`src/rtl/cras_arb_pkg.sv`:
```
// Package for the CRAS memory arbiter slice.
// Holds the FSM state and owner encodings plus the shared data/byte-enable
// and wait-counter widths used by cras_mem_arbiter and cras_arb_stats.
package cras_arb_pkg;

  localparam int unsigned WORD_W = 32;
  localparam int unsigned BE_W   = 4;
  localparam int unsigned WAIT_W = 8;

  typedef enum logic [1:0] {
    IDLE    = 2'd0,
    RD_WAIT = 2'd1,
    RESP    = 2'd2
  } arb_state_e;

  typedef enum logic {
    OWN_CORE = 1'b0,
    OWN_RAS  = 1'b1
  } arb_owner_e;

endpackage

```
`src/rtl/cras_arb_stats.sv`:
```
// Arbitration statistics counters, instantiated only when ARB_STATS_EN is
// defined.
// Ports:
//   clk, rst         clock and asynchronous active-high reset
//   i_core_gnt       core won arbitration this cycle
//   i_ras_gnt        CRAS won arbitration this cycle
//   i_ras_wait       current CRAS lost-arbitration count
//   o_core_gnt       core grant counter (wraps)
//   o_ras_gnt        CRAS grant counter (wraps)
//   o_ras_maxwait    peak CRAS wait count observed
module cras_arb_stats
  import cras_arb_pkg::*;
(
  input  logic              clk,
  input  logic              rst,
  input  logic              i_core_gnt,
  input  logic              i_ras_gnt,
  input  logic [WAIT_W-1:0] i_ras_wait,
  output logic [15:0]       o_core_gnt,
  output logic [15:0]       o_ras_gnt,
  output logic [7:0]        o_ras_maxwait
);

  logic [15:0]       r_core_gnt;
  logic [15:0]       r_ras_gnt;
  logic [WAIT_W-1:0] r_ras_maxwait;

  always_ff @(posedge clk or posedge rst) begin
    if (rst) begin
      r_core_gnt    <= '0;
      r_ras_gnt     <= '0;
      r_ras_maxwait <= '0;
    end else begin
      if (i_core_gnt) r_core_gnt <= r_core_gnt + 16'd1;
      if (i_ras_gnt)  r_ras_gnt  <= r_ras_gnt + 16'd1;
      if (i_ras_wait > r_ras_maxwait) r_ras_maxwait <= i_ras_wait;
    end
  end

  assign o_core_gnt    = r_core_gnt;
  assign o_ras_gnt     = r_ras_gnt;
  assign o_ras_maxwait = r_ras_maxwait;

endmodule

```
`src/rtl/cras_mem_arbiter.sv`:
```
// Shares one synchronous data-memory port between the core load/store path
// and the CRAS spill/fill engine. Core has fixed priority; a CRAS request
// that loses MAX_WAIT times gets forced priority.
// Optional feature macro: ARB_STATS_EN (adds stat_* grant/wait counters).
// Ports:
//   clk, Rst                 clock, asynchronous active-high reset
//   core_rd/wr/be/addr/wdata core request (level, held until core_hold==0)
//   core_rdata, core_hold    core load data (valid in RESP), core stall
//   ras_rd/wr/addr/wdata     CRAS request (held until ras_rdy)
//   ras_rdata, ras_rdy       CRAS fill data, one-cycle completion pulse
//   m_en/we/addr/wdata       RAM strobe, byte write enables, address, data
//   m_rdata                  RAM read data, RD_LAT cycles after issue
module cras_mem_arbiter
  import cras_arb_pkg::*;
#(
  parameter int unsigned RD_LAT   = 1,
  parameter int unsigned MAX_WAIT = 8
) (
  input  logic              clk,
  input  logic              Rst,
  input  logic              core_rd,
  input  logic              core_wr,
  input  logic [BE_W-1:0]   core_be,
  input  logic [WORD_W-1:0] core_addr,
  input  logic [WORD_W-1:0] core_wdata,
  output logic [WORD_W-1:0] core_rdata,
  output logic              core_hold,
  input  logic              ras_rd,
  input  logic              ras_wr,
  input  logic [WORD_W-1:0] ras_addr,
  input  logic [WORD_W-1:0] ras_wdata,
  output logic [WORD_W-1:0] ras_rdata,
  output logic              ras_rdy,
  output logic              m_en,
  output logic [BE_W-1:0]   m_we,
  output logic [WORD_W-1:0] m_addr,
  output logic [WORD_W-1:0] m_wdata,
  input  logic [WORD_W-1:0] m_rdata
`ifdef ARB_STATS_EN
  ,
  output logic [15:0]       stat_core_gnt,
  output logic [15:0]       stat_ras_gnt,
  output logic [7:0]        stat_ras_maxwait
`endif
);

  localparam logic [WAIT_W-1:0] MAX_WAIT_V = WAIT_W'(MAX_WAIT);
  // RD_WAIT lasts RD_LAT-1 cycles; the counter is loaded with RD_LAT-2.
  localparam logic [1:0]        LAT_LOAD   = (RD_LAT > 1) ? 2'(RD_LAT - 2) : 2'd0;

  arb_state_e        r_state;
  arb_owner_e        r_owner;
  logic [WAIT_W-1:0] r_ras_wait;
  logic [1:0]        r_lat_cnt;
  logic              r_ras_wr_rdy;

  logic w_idle;
  logic w_core_req;
  logic w_ras_busy;
  logic w_ras_req;
  logic w_ras_forced;
  logic w_core_gnt;
  logic w_ras_gnt;
  logic w_resp_core;
  logic w_resp_ras;
  logic w_core_done;

  always_comb begin
    w_idle       = (r_state == IDLE);
    w_core_req   = core_rd | core_wr;
    // CRAS request already in flight (read owned, or write awaiting its
    // ras_rdy pulse) is not a new pending request.
    w_ras_busy   = r_ras_wr_rdy | (~w_idle & (r_owner == OWN_RAS));
    w_ras_req    = (ras_rd | ras_wr) & ~w_ras_busy;
    w_ras_forced = w_ras_req & (r_ras_wait >= MAX_WAIT_V);
    w_core_gnt   = ~Rst & w_idle & w_core_req & ~w_ras_forced;
    w_ras_gnt    = ~Rst & w_idle & w_ras_req & ~w_core_gnt;
    w_resp_core  = ~Rst & (r_state == RESP) & (r_owner == OWN_CORE);
    w_resp_ras   = ~Rst & (r_state == RESP) & (r_owner == OWN_RAS);
    w_core_done  = (w_core_gnt & core_wr) | w_resp_core;
  end

  // RAM port and requester-facing outputs; everything is gated by Rst.
  always_comb begin
    m_en    = w_core_gnt | w_ras_gnt;
    m_we    = '0;
    m_addr  = '0;
    m_wdata = '0;
    if (w_core_gnt) begin
      m_addr = core_addr;
      if (core_wr) begin
        m_we    = core_be;
        m_wdata = core_wdata;
      end
    end else if (w_ras_gnt) begin
      m_addr = ras_addr;
      if (ras_wr) begin
        m_we    = '1;
        m_wdata = ras_wdata;
      end
    end
    core_hold  = ~Rst & w_core_req & ~w_core_done;
    core_rdata = w_resp_core ? m_rdata : '0;
    ras_rdata  = w_resp_ras ? m_rdata : '0;
    ras_rdy    = w_resp_ras | (~Rst & r_ras_wr_rdy);
  end

  always_ff @(posedge clk or posedge Rst) begin
    if (Rst) begin
      r_state      <= IDLE;
      r_owner      <= OWN_CORE;
      r_ras_wait   <= '0;
      r_lat_cnt    <= '0;
      r_ras_wr_rdy <= 1'b0;
    end else begin
      r_ras_wr_rdy <= w_ras_gnt & ras_wr;

      if (w_ras_gnt)
        r_ras_wait <= '0;
      else if (w_ras_req && (r_ras_wait != MAX_WAIT_V))
        r_ras_wait <= r_ras_wait + 1'b1;

      case (r_state)
        IDLE: begin
          // Writes finish in the issue cycle; only reads leave IDLE.
          if ((w_core_gnt && !core_wr) || (w_ras_gnt && !ras_wr)) begin
            r_owner   <= w_core_gnt ? OWN_CORE : OWN_RAS;
            r_lat_cnt <= LAT_LOAD;
            r_state   <= (RD_LAT == 1) ? RESP : RD_WAIT;
          end
        end
        RD_WAIT: begin
          if (r_lat_cnt == 2'd0) r_state <= RESP;
          else                   r_lat_cnt <= r_lat_cnt - 2'd1;
        end
        RESP:    r_state <= IDLE;
        default: r_state <= IDLE;
      endcase
    end
  end

`ifdef ARB_STATS_EN
  cras_arb_stats u_stats (
    .clk          (clk),
    .rst          (Rst),
    .i_core_gnt   (w_core_gnt),
    .i_ras_gnt    (w_ras_gnt),
    .i_ras_wait   (r_ras_wait),
    .o_core_gnt   (stat_core_gnt),
    .o_ras_gnt    (stat_ras_gnt),
    .o_ras_maxwait(stat_ras_maxwait)
  );
`endif

endmodule
```
`config.mk`:
```
export PLATFORM = ihp-sg13g2
export DESIGN_NAME = cras_mem_arbiter
export DESIGN_NICKNAME = d
export VERILOG_FILES = /design/src/rtl/cras_arb_pkg.sv /design/src/rtl/cras_arb_stats.sv /design/src/rtl/cras_mem_arbiter.sv
export SDC_FILE = /design/constraint.sdc
export NUM_CORES = 1
export LEC_CHECK = 0
export BUFFER_PORTS_ARGS = -buffer_cell sg13g2_buf_4
export CAP_MARGIN = 40
export CORE_ASPECT_RATIO = 1.25
export CORE_MARGIN = 22
export CORE_UTILIZATION = 37
export CTS_CLUSTER_DIAMETER = 200
export DETAILED_ROUTE_END_ITERATION = 6
export PLACE_DENSITY = 0.83
export SLEW_MARGIN = 20
export SYNTH_ARGS = -nofsm -noshare
export SYNTH_HDL_FRONTEND = slang
export SYNTH_HIERARCHICAL = 1
export SYNTH_SLANG_ARGS = --single-unit
```
`constraint.sdc`:
```
create_clock -name clk -period 2.4 [get_ports clk]
set_clock_uncertainty 0.15 [all_clocks]
set_input_delay 0.48 -clock clk [delete_from_list [all_inputs] [get_ports clk]]
set_output_delay 0.48 -clock clk [all_outputs]
set_load 0.005 [all_outputs]
```
==> reports/metrics.csv, run 1 <==
metric,value,unit
status,finished clean,
Worst slew margin,81.5,%
Synth Cell Area,4100,um^2
standard-cell row count,30,
total track usage,13.0,%
Final setup violation count,0,
Worst Max-Slew Pin Slew,0.463,ns
CTS tree,built,
setup TNS,0,ns
Num CTS Buffers,3,
DIE AREA,22300,um^2
Post-CTS Repair Setup Buffers,0,
Filler cells,496,
final wirelength,22000,um
root buffer cell,buf_4,
RR Startpoint,r_ras_wait[3],
FF-to-FF End,r_state[1],
antenna violations before repair,0,
Yosys warning count,3,
largest fanout on the critical path,7,
DIE HEIGHT,162,um
DP Wirelength,20300,um
number of global-route vias before repair,3732,
cts hold-fix bufs,0,
CTS sink count,11,
I/O pins,305,
WS Path Type,primary input to primary output,
ANT cells,0,
WP data required,1.77,ns
# DRC,0,
placed insts,700,
net load switching power,0.000664,W
fin cells,704,
Vias per Instance,5.45,
Initial Util,38.4,%
synthesized flop and latch total,11,
Die Wd,138,um
pins over their fanout limit,0,
Layout area overhead,110,%
R2R setup slack,0.96,ns
CP arrival,1.64,ns
Syn Nets,545,
distinct cell type count after synthesis,29,
Peak Freq,440,MHz
Critical path origin,ras_wr,
first-pass GRT wire length,30900,um
Worst-Skew Late Latency,0.17,ns
Net Sw Frac,37.1,%
Pint,0.00112,W
H-tree Lvls,1,
clock network power share,5.0,%
post-cts resize count,0,
gate count of the mapped netlist,375,
DRT Pass-1 Iters,5,
R2R depth,5,
clock slew at reported path FFs,0.04,ns
Reg power frac,20.8,%
Worst IR Drop VDD,2350,uV
CP Capture Type,primary output,
RSZ-0062 raised after global routing,no,
"commonest non-fill, non-tap cell in the layout",buf_4,
most frequent cells in the layout,"307 x buf_4, 70 x a21o_1, 65 x and2_1",
Lkg Pwr,223,nW
Placer Congestion,0.679,
PortBufs,304,
post-layout min period,2.27,ns
Worst Setup Start Kind,primary input,
Slew Limit Fails,0,
Detailed Route Iter0 Violations,185,
Max-Cap Viols,0,
Pwr Density,207,nW/um^2
Tap Cells,0,
logic gate share of total power,74.2,%
Worst Setup EP,m_wdata[24],
Vias,3837,
fraction of layout cells with a size suffix above 1,46.2,%
post-synthesis sequential area ratio,13.1,%
ANT nets after route,0,
final clock period utilization by the worst path,94.6,%
Hold Fails Final Rpt,0,
Mapped Avg Cell Area,10.9,um^2
WL/cell,31.2,um
largest net degree at the start of global routing,9,
Core ar.,10700,um^2
Nets,875,
buffer depth of the longest clock path,2,
worst min path class,flip-flop to flip-flop,
Congestion Overflow GR,0,
-- cell families (layout without fill, tap and decap cells) --
logic type	Yosys count	in the layout	synth area share [%]
and+or+nand+nor	232	232	49.8
AOI/OAI and AO/OA	84	84	25.0
buffers and inverters	45	374	11.0
DFF	11	11	13.1
xor gates and xnor gates	3	3	1.06
-- metrics by stage --
| step | cell area [um^2] | worst slack, ns | total power, W | hold slack (ns) | utilization (%) |
|---|---|---|---|---|---|
| finish | 8630 | 0.129 | 0.00179 | 0.185 | 80.9 |
| floorplan | 4100 | 0.358 | 0.000956 | 0.142 | - |
| CTS | 8630 | 0.144 | 0.00178 | 0.184 | 80.9 |
| global route | 8630 | 0.0203 | 0.00190 | 0.205 | 80.9 |
| global placement | 8570 | 0.215 | 0.00165 | 0.161 | 80.4 |
| detailed placement | 8580 | 0.152 | 0.00169 | 0.172 | 80.4 |
-- layout make-up --
type | count | area [um^2] | share of cell area, %
clock inverters | 1 | 5.44 | 0.0631
clock buffers | 3 | 43.5 | 0.505
flip-flops and latches | 11 | 539 | 6.24
repair buffers | 363 | 4890 | 56.7
inverters | 7 | 38.1 | 0.442
multi-input cells | 319 | 3110 | 36.1
-- how the worst min path moves through the flow --
stage                        startpoint             to  slack (ns)  cells after the start
after floorplan           r_ras_wait[0]  r_ras_wait[0]        0.14                      2
after global routing      r_ras_wait[0]  r_ras_wait[0]        0.20                      2
after global placement    r_ras_wait[0]  r_ras_wait[0]        0.16                      2
final                     r_ras_wait[7]  r_ras_wait[7]        0.19                      2
after detailed placement  r_ras_wait[0]  r_ras_wait[0]        0.17                      2
after CTS                 r_ras_wait[0]  r_ras_wait[0]        0.18                      2
-- power groups by stage --
stage	clock network, W	registers, W	logic (W)
floorplan	0	0.000362	0.000594
global placement	0	0.000370	0.00128
detailed placement	0	0.000371	0.00132
CTS	0.0000898	0.000369	0.00132
global route	0.000100	0.000376	0.00142
finish	0.0000892	0.000372	0.00133
-- sequential cells by signal, indices dropped and copies added (netlist names) --
name          count
r_owner           1
r_ras_wait        8
r_ras_wr_rdy      1
r_state           1
-- worst max-delay path, cell delays in order --
cell,delay [ns]
buf_4,0.07
inv_1,0.06
a221oi_1,0.41
buf_2,0.23
buf_2,0.13
nor3_1,0.06
a21o_1,0.12
buf_4,0.08
-- routing by layer --
layer | vias up | track usage, % | routed length (um)
Metal5 | - | 0 | 1
Metal4 | 2 | 0.190 | 690
Metal3 | 118 | 20.8 | 10300
Metal2 | 1784 | 32.3 | 11000
Metal1 | 1933 | - | -
-- cells in the mapped netlist --
| master | number | share of area [%] |
|---|---|---|
| nand2b_1 | 2 | 0.44 |
| and3_1 | 2 | 0.62 |
| or2_1 | 2 | 0.44 |
| a21oi_1 | 7 | 1.5 |
| and2_1 | 65 | 14 |
| nor2_1 | 42 | 7.4 |
| a221oi_1 | 1 | 0.35 |
| inv_1 | 7 | 0.93 |
| o21ai_1 | 5 | 1.1 |
| nand4_1 | 3 | 0.80 |
| buf_4 | 2 | 0.71 |
| xnor2_1 | 1 | 0.35 |
| and3_2 | 1 | 0.31 |
| and4_1 | 1 | 0.35 |
| buf_2 | 4 | 0.88 |
| buf_1 | 25 | 4.4 |
| xor2_1 | 2 | 0.71 |
| a21oi_2 | 1 | 0.35 |
| nor4_2 | 2 | 1.1 |
| dfrbpq_1 | 11 | 13 |
| a21o_1 | 70 | 22 |
| nand2_1 | 36 | 6.4 |
| nand3b_1 | 1 | 0.31 |
| nor3_2 | 2 | 0.80 |
| buf_8 | 7 | 4.0 |
| nor3_1 | 32 | 7.1 |
| or3_1 | 3 | 0.93 |
| nor4_1 | 1 | 0.27 |
| nand3_1 | 37 | 8.2 |
(Power assumes the default switching activity.)
==> run 2: changes to the inputs <==
Settings changed: BUFFER_PORTS_ARGS -buffer_cell sg13g2_buf_4 to -buffer_cell sg13g2_buf_2.
==> reports/metrics.csv, run 2 (same netlist as run 1, synthesis figures left out) <==
metric,value,unit,change
DP Wirelength,18000,um,"was 20,300 um"
Biggest register,r_ras_wait,,unchanged
buffer depth of the longest clock path,2,,unchanged
fraction of layout cells with a size suffix above 1,45.5,%,was 46.2%
Num CTS Buffers,3,,unchanged
DIE HEIGHT,162,um,unchanged
Worst Max-Slew Pin Slew,0.354,ns,was 0.463 ns
Congestion Overflow GR,0,,unchanged
WL/cell,28.2,um,was 31.2 um
WS Path Type,primary input to primary output,,unchanged
"commonest non-fill, non-tap cell in the layout",buf_2,,was buf_4
Lkg Pwr,282,nW,was 223 nW
CTS sink count,11,,unchanged
Peak Freq,454,MHz,was 440 MHz
cts hold-fix bufs,0,,unchanged
ANT cells,0,,unchanged
Pwr Density,219,nW/um^2,was 207 nW/um^2
Vias,3688,,"was 3,837"
final hold slack,0.186,ns,was 0.185 ns
final wirelength,19800,um,"was 22,000 um"
Nets,874,,was 875
Worst slew margin,85.9,%,was 81.5%
Tap Cells,0,,unchanged
number of global-route vias before repair,3642,,"was 3,732"
Layout area overhead,69.8,%,was 110%
pins over their fanout limit,0,,unchanged
RSZ-0062 raised after global routing,no,,unchanged
Worst IR Drop VDD,2890,uV,was 2350 uV
most frequent cells in the layout,"308 x buf_2, 70 x a21o_1, 65 x and2_1",,"was 307 x buf_4, 70 x a21o_1, 65 x and2_1"
max FFs per register,8,,unchanged
Max-Cap Viols,0,,unchanged
I/O pins,305,,unchanged
Worst Setup Start Kind,primary input,,unchanged
first-pass GRT wire length,27900,um,"was 30,900 um"
Hold Fails Final Rpt,0,,unchanged
antenna violations before repair,0,,unchanged
Vias per Instance,5.25,,was 5.45
Placer Congestion,0.676,,was 0.679
DIE AREA,22300,um^2,unchanged
clock slew at reported path FFs,0.04,ns,about the same
PortBufs,304,,unchanged
ANT nets after route,0,,unchanged
DRT Pass-1 Iters,4,,was 5
largest net degree at the start of global routing,9,,unchanged
root buffer cell,buf_4,,unchanged
Detailed Route Iter0 Violations,188,,was 185
Post-CTS Repair Setup Buffers,0,,unchanged
largest fanout on the critical path,8,,was 7
post-cts resize count,0,,unchanged
Initial Util,38.4,%,unchanged
standard-cell row count,30,,unchanged
final clock period utilization by the worst path,91.9,%,was 94.6%
Core ar.,10700,um^2,unchanged
Die Wd,138,um,unchanged
H-tree Lvls,1,,unchanged
# DRC,0,,unchanged
CP arrival,1.58,ns,was 1.64 ns
CTS tree,built,,unchanged
worst min path class,flip-flop to flip-flop,,unchanged
status,finished clean,,unchanged
Slew Limit Fails,0,,unchanged
WP data required,1.77,ns,about the same
Final setup violation count,0,,unchanged
total track usage,11.5,%,was 13.0%
Worst-Skew Late Latency,0.17,ns,about the same
CP Capture Type,primary output,,unchanged
setup TNS,0,ns,unchanged
post-layout min period,2.21,ns,was 2.27 ns
[run 2: cell count changes in the layout (fill, tap and decap cells not counted)]
| cell | delta |
|---|---|
| buf_4 | -303 |
| buf_2 | +298 |
| buf_1 | +4 |
[run 2: path summary, 6_finish.rpt]
path	slack (ns)	to	start	depth (start not counted)
min reg2reg	0.19	r_ras_wait[0]	r_ras_wait[0]	2
max	0.19	m_addr[14]	ras_wr	7
min in group asynchronous	0.65	r_ras_wait[6]	Rst	3
max reg2reg	0.89	r_ras_wait[4]	r_state[1]	6
max in group asynchronous	1.25	r_ras_wait[0]	Rst	4
min	0.19	r_ras_wait[0]	r_ras_wait[0]	2
[run 2: power breakdown]
part / switching (W) / internal [W]
combinational: 0.000532 / 0.000531
clock: 0.0000413 / 0.0000472
sequential: 0.0000445 / 0.000326
[run 2: critical path: stages]
cell,delay [ns]
buf_2,0.07
or2_1,0.14
nand2_1,0.16
nor3_2,0.30
buf_1,0.21
a21o_1,0.14
buf_2,0.08
[run 2: final cells by class]
type                            count  area (um^2)
Clock buffer                        3         43.5
Timing Repair Buffer              362         3230
Sequential cell                    11          539
Inverter                            7         38.1
Multi-Input combinational cell    319         3110
Clock inverter                      1         5.44
Fill cell                         585         3710
[run 2: per-layer routing]
metal,routed length [um],vias to the layer above,track usage (%)
Metal5,4,-,0
Metal4,446,2,0.211
Metal3,9540,102,19.1
Metal2,9820,1653,27.6
Metal1,-,1931,-
[run 2: stage by stage]
stage                     total power (W)  worst slack, ns  cell area, um^2  util (%)  cells
final                             0.00152            0.195             6960      65.3    703
after global routing              0.00163           0.0647             6960      65.3    703
after CTS                         0.00152            0.183             6960      65.3    703
after detailed placement          0.00143            0.192             6910      64.8    699
after global placement            0.00140            0.226             6910      64.7    698
after floorplan                  0.000956            0.358             4100         -    375
==> run 3: changes to the inputs <==
Settings changed: ABC_AREA from default to 1, CORE_UTILIZATION 37 to 35, PLACE_DENSITY 0.83 to 0.84.
==> reports/metrics.csv, run 3 <==
metric,value,unit,change
Detailed Route Iter0 Violations,167,,was 188
final clock period utilization by the worst path,94.0,%,was 91.9%
Pint,0.000664,W,was 0.000904 W
footprint of the multi-input gates,2370,um^2,was 3110 um^2
worst min path class,flip-flop to flip-flop,,unchanged
final wirelength,18700,um,"was 19,800 um"
Filler cells,570,,was 585
Net Sw Frac,38.7,%,was 40.6%
CP dominant cell by count,buf_2,,unchanged
pre-CTS WS,0.0932,ns,was 0.192 ns
WL/cell,25.2,um,was 28.2 um
RSZ-0062 raised after global routing,no,,unchanged
"commonest non-fill, non-tap cell in the layout",buf_2,,unchanged
Die Wd,134,um,was 138 um
fin cells,743,,was 703
hold depth,2,,unchanged
sequential cell area,539,um^2,unchanged
Biggest register,r_ras_wait,,unchanged
first-pass GRT wire length,25700,um,"was 27,900 um"
Main synth FF type,dfrbpq_1,,unchanged
R2R depth,9,,was 6
largest fanout on the critical path,8,,unchanged
post-synthesis sequential area ratio,15.1,%,was 13.1%
net load switching power,0.000420,W,was 0.000618 W
setup TNS,0,ns,unchanged
total track usage,11.4,%,was 11.5%
largest stage delay on the critical path,0.18,ns,was 0.30 ns
Nets,914,,was 874
CP max stage cell,buf_1,,was nor3_2
Congestion Overflow GR,0,,unchanged
PortBufs,304,,unchanged
WS Path Type,primary input to primary output,,unchanged
CP arrival,1.63,ns,was 1.58 ns
Peak Freq,443,MHz,was 454 MHz
Mapped Avg Cell Area,8.60,um^2,was 10.9 um^2
Vias,3680,,"was 3,688"
Core ar.,9840,um^2,"was 10,700 um^2"
buffer depth of the longest clock path,2,,unchanged
Tap Cells,0,,unchanged
overall power,0.00108,W,was 0.00152 W
Synth top area share,26.0,%,was 21.7%
Placer Congestion,0.637,,was 0.676
clock slew at reported path FFs,0.04,ns,about the same
DP Wirelength,17100,um,"was 18,000 um"
placed insts,739,,was 699
Reg power frac,30.6,%,was 24.3%
Worst-Skew Late Latency,0.17,ns,about the same
fraction of layout cells with a size suffix above 1,42.1,%,was 45.5%
ANT nets after route,0,,unchanged
ANT cells,0,,unchanged
H-tree Lvls,1,,unchanged
number of global-route vias before repair,3461,,"was 3,642"
Max-Cap Viols,0,,unchanged
status,finished clean,,unchanged
DIE HEIGHT,157,um,was 162 um
top-count cell post-synth,nand2_1,,was a21o_1
most frequent cells in the layout,"309 x buf_2, 128 x nand2_1, 82 x inv_1",,"was 308 x buf_2, 70 x a21o_1, 65 x and2_1"
CTS sink count,11,,unchanged
CP top delay family,buffers and inverters,,was simple AND/OR/NAND/NOR gates
max FFs per register,8,,unchanged
WP data required,1.77,ns,about the same
R2R setup slack,1.05,ns,was 0.89 ns
Num CTS Buffers,3,,unchanged
DIE AREA,21100,um^2,"was 22,300 um^2"
gate count of the mapped netlist,415,,was 375
logic gate share of total power,61.3,%,was 69.8%
Initial Util,36.3,%,was 38.4%
Placed Area,6470,um^2,was 6910 um^2
Vias per Instance,4.95,,was 5.25
hold endpoint,r_ras_wait[4],,was r_ras_wait[0]
largest net degree at the start of global routing,9,,unchanged
FF-to-FF End,r_ras_wait[4],,unchanged
clock network power share,8.0,%,was 5.8%
root buffer cell,buf_4,,unchanged
Pwr Density,166,nW/um^2,was 219 nW/um^2
post-layout min period,2.26,ns,was 2.21 ns
Slew Limit Fails,0,,unchanged
Worst Setup Start Kind,primary input,,unchanged
CP Capture Type,primary output,,unchanged
antenna violations before repair,0,,unchanged
"critical path, cell by cell",buf_2 -> nor2_1 -> nor4_2 -> buf_1 -> buf_2 -> buf_1 -> nand4_1 -> nand2_1 -> buf_2,,was buf_2 -> or2_1 -> nand2_1 -> nor3_2 -> buf_1 -> a21o_1 -> buf_2
CP Buf/Inv Count,5,,was 3
synthesized flop and latch total,11,,unchanged
Synth Cell Area,3570,um^2,was 4100 um^2
Yosys warning count,3,,unchanged
Lkg Pwr,250,nW,was 282 nW
Syn Nets,585,,was 545
Worst Max-Slew Pin Slew,0.245,ns,was 0.354 ns
Layout area overhead,82.8,%,was 69.8%
final instance area,6520,um^2,was 6960 um^2
distinct cell type count after synthesis,15,,was 29
cts hold-fix bufs,0,,unchanged
I/O pins,305,,unchanged
Hold Fails Final Rpt,0,,unchanged
Final setup violation count,0,,unchanged
worst setup margin,0.143,ns,was 0.195 ns
pins over their fanout limit,0,,unchanged
Synth area leaders,"nand2_1 26%, nor2_1 16%, dfrbpq_1 15%",,"was a21o_1 22%, and2_1 14%, dfrbpq_1 13%"
# DRC,0,,unchanged
RR Startpoint,r_state[1],,unchanged
Worst IR Drop VDD,2310,uV,was 2890 uV
Worst slew margin,90.2,%,was 85.9%
DRT Pass-1 Iters,4,,unchanged
standard-cell row count,29,,was 30
CTS tree,built,,unchanged
Worst Hold Launch,r_ras_wait[4],,was r_ras_wait[0]
Post-synth top cells,"128 x nand2_1, 81 x inv_1, 77 x nor2_1, 35 x o21ai_1, 33 x nand4_1",,"was 70 x a21o_1, 65 x and2_1, 42 x nor2_1, 37 x nand3_1, 36 x nand2_1"
post-synth top area cell,nand2_1,,was a21o_1
[run 3: changes by cell type in the layout (fill, tap and decap cells not counted), moves of 30 or more]
cell | previous run | this run
nand2_1 | 36 | 128
inv_1 | 8 | 82
a21o_1 | 70 | 0
and2_1 | 65 | 0
nor2_1 | 42 | 77
nand3_1 | 37 | 4
nand4_1 | 3 | 33
o21ai_1 | 5 | 35
[run 3: layer usage]
| layer | global-route usage, % | part of all wire (%) | up-vias | routed length (um) |
|---|---|---|---|---|
| Metal2 | 29.9 | 54 | 1654 | 10200 |
| Metal4 | 0 | 3.2 | 0 | 598 |
| Metal3 | 17.3 | 42 | 103 | 7930 |
| Metal1 | - | - | 1923 | - |
| Metal5 | 0 | 0 | - | 0 |
[run 3: timing repair]
action | 4_1_cts | 5_1_grt
gates resized for setup | 0 | 2
setup endpoints to repair | 0 | 9
setup buffers | 0 | 0
[run 3: through the flow]
step | hold slack, ns | util (%)
final | 0.159 | 66.3
after global routing | 0.174 | 66.3
after CTS | 0.157 | 66.2
after detailed placement | 0.144 | 65.7
after global placement | 0.142 | 65.7
after floorplan | 0.125 | -
[run 3: final cells by class]
type / instances / area share, %
repair buffers: 353 / 47.9
multi-input cells: 294 / 36.3
flip-flops and latches: 11 / 8.27
inverters: 81 / 6.76
clock buffers: 3 / 0.668
clock inverters: 1 / 0.0835
[run 3: power by group through the flow]
stage                     registers [W]  logic, W  clock network, W
after detailed placement       0.000335  0.000659                 0
after floorplan                0.000329  0.000293                 0
after CTS                      0.000332  0.000662         0.0000892
after global placement         0.000334  0.000646                 0
final                          0.000332  0.000665         0.0000871
after global routing           0.000336  0.000732         0.0000959
[run 3: worst min-delay path, delay by kind of cell, from the launching register on]
kind            cells  cell delay (ns)
flops               1             0.19
compound gates      1             0.05
simple gates        1             0.04
[run 3: worst max-delay path by stage]
stage               cells after the start  startpoint  slack [ns]          end
detailed placement                     11      ras_wr        0.09  m_wdata[22]
finish                                  9      ras_wr        0.14  m_wdata[17]
CTS                                    11      ras_wr        0.09  m_wdata[22]
global route                           10      ras_wr       0.006   m_addr[16]
global placement                       11      ras_wr        0.16  m_wdata[23]
floorplan                              10         Rst        0.31  m_wdata[25]
[run 3: cell families (layout without fill, tap and decap cells)]
logic type | after synthesis | after routing | synth area share [%]
AOI/OAI and AO/OA | 40 | 40 | 10.2
buffers and inverters | 110 | 438 | 18.5
DFF | 11 | 11 | 15.1
and+or+nand+nor | 254 | 254 | 56.2
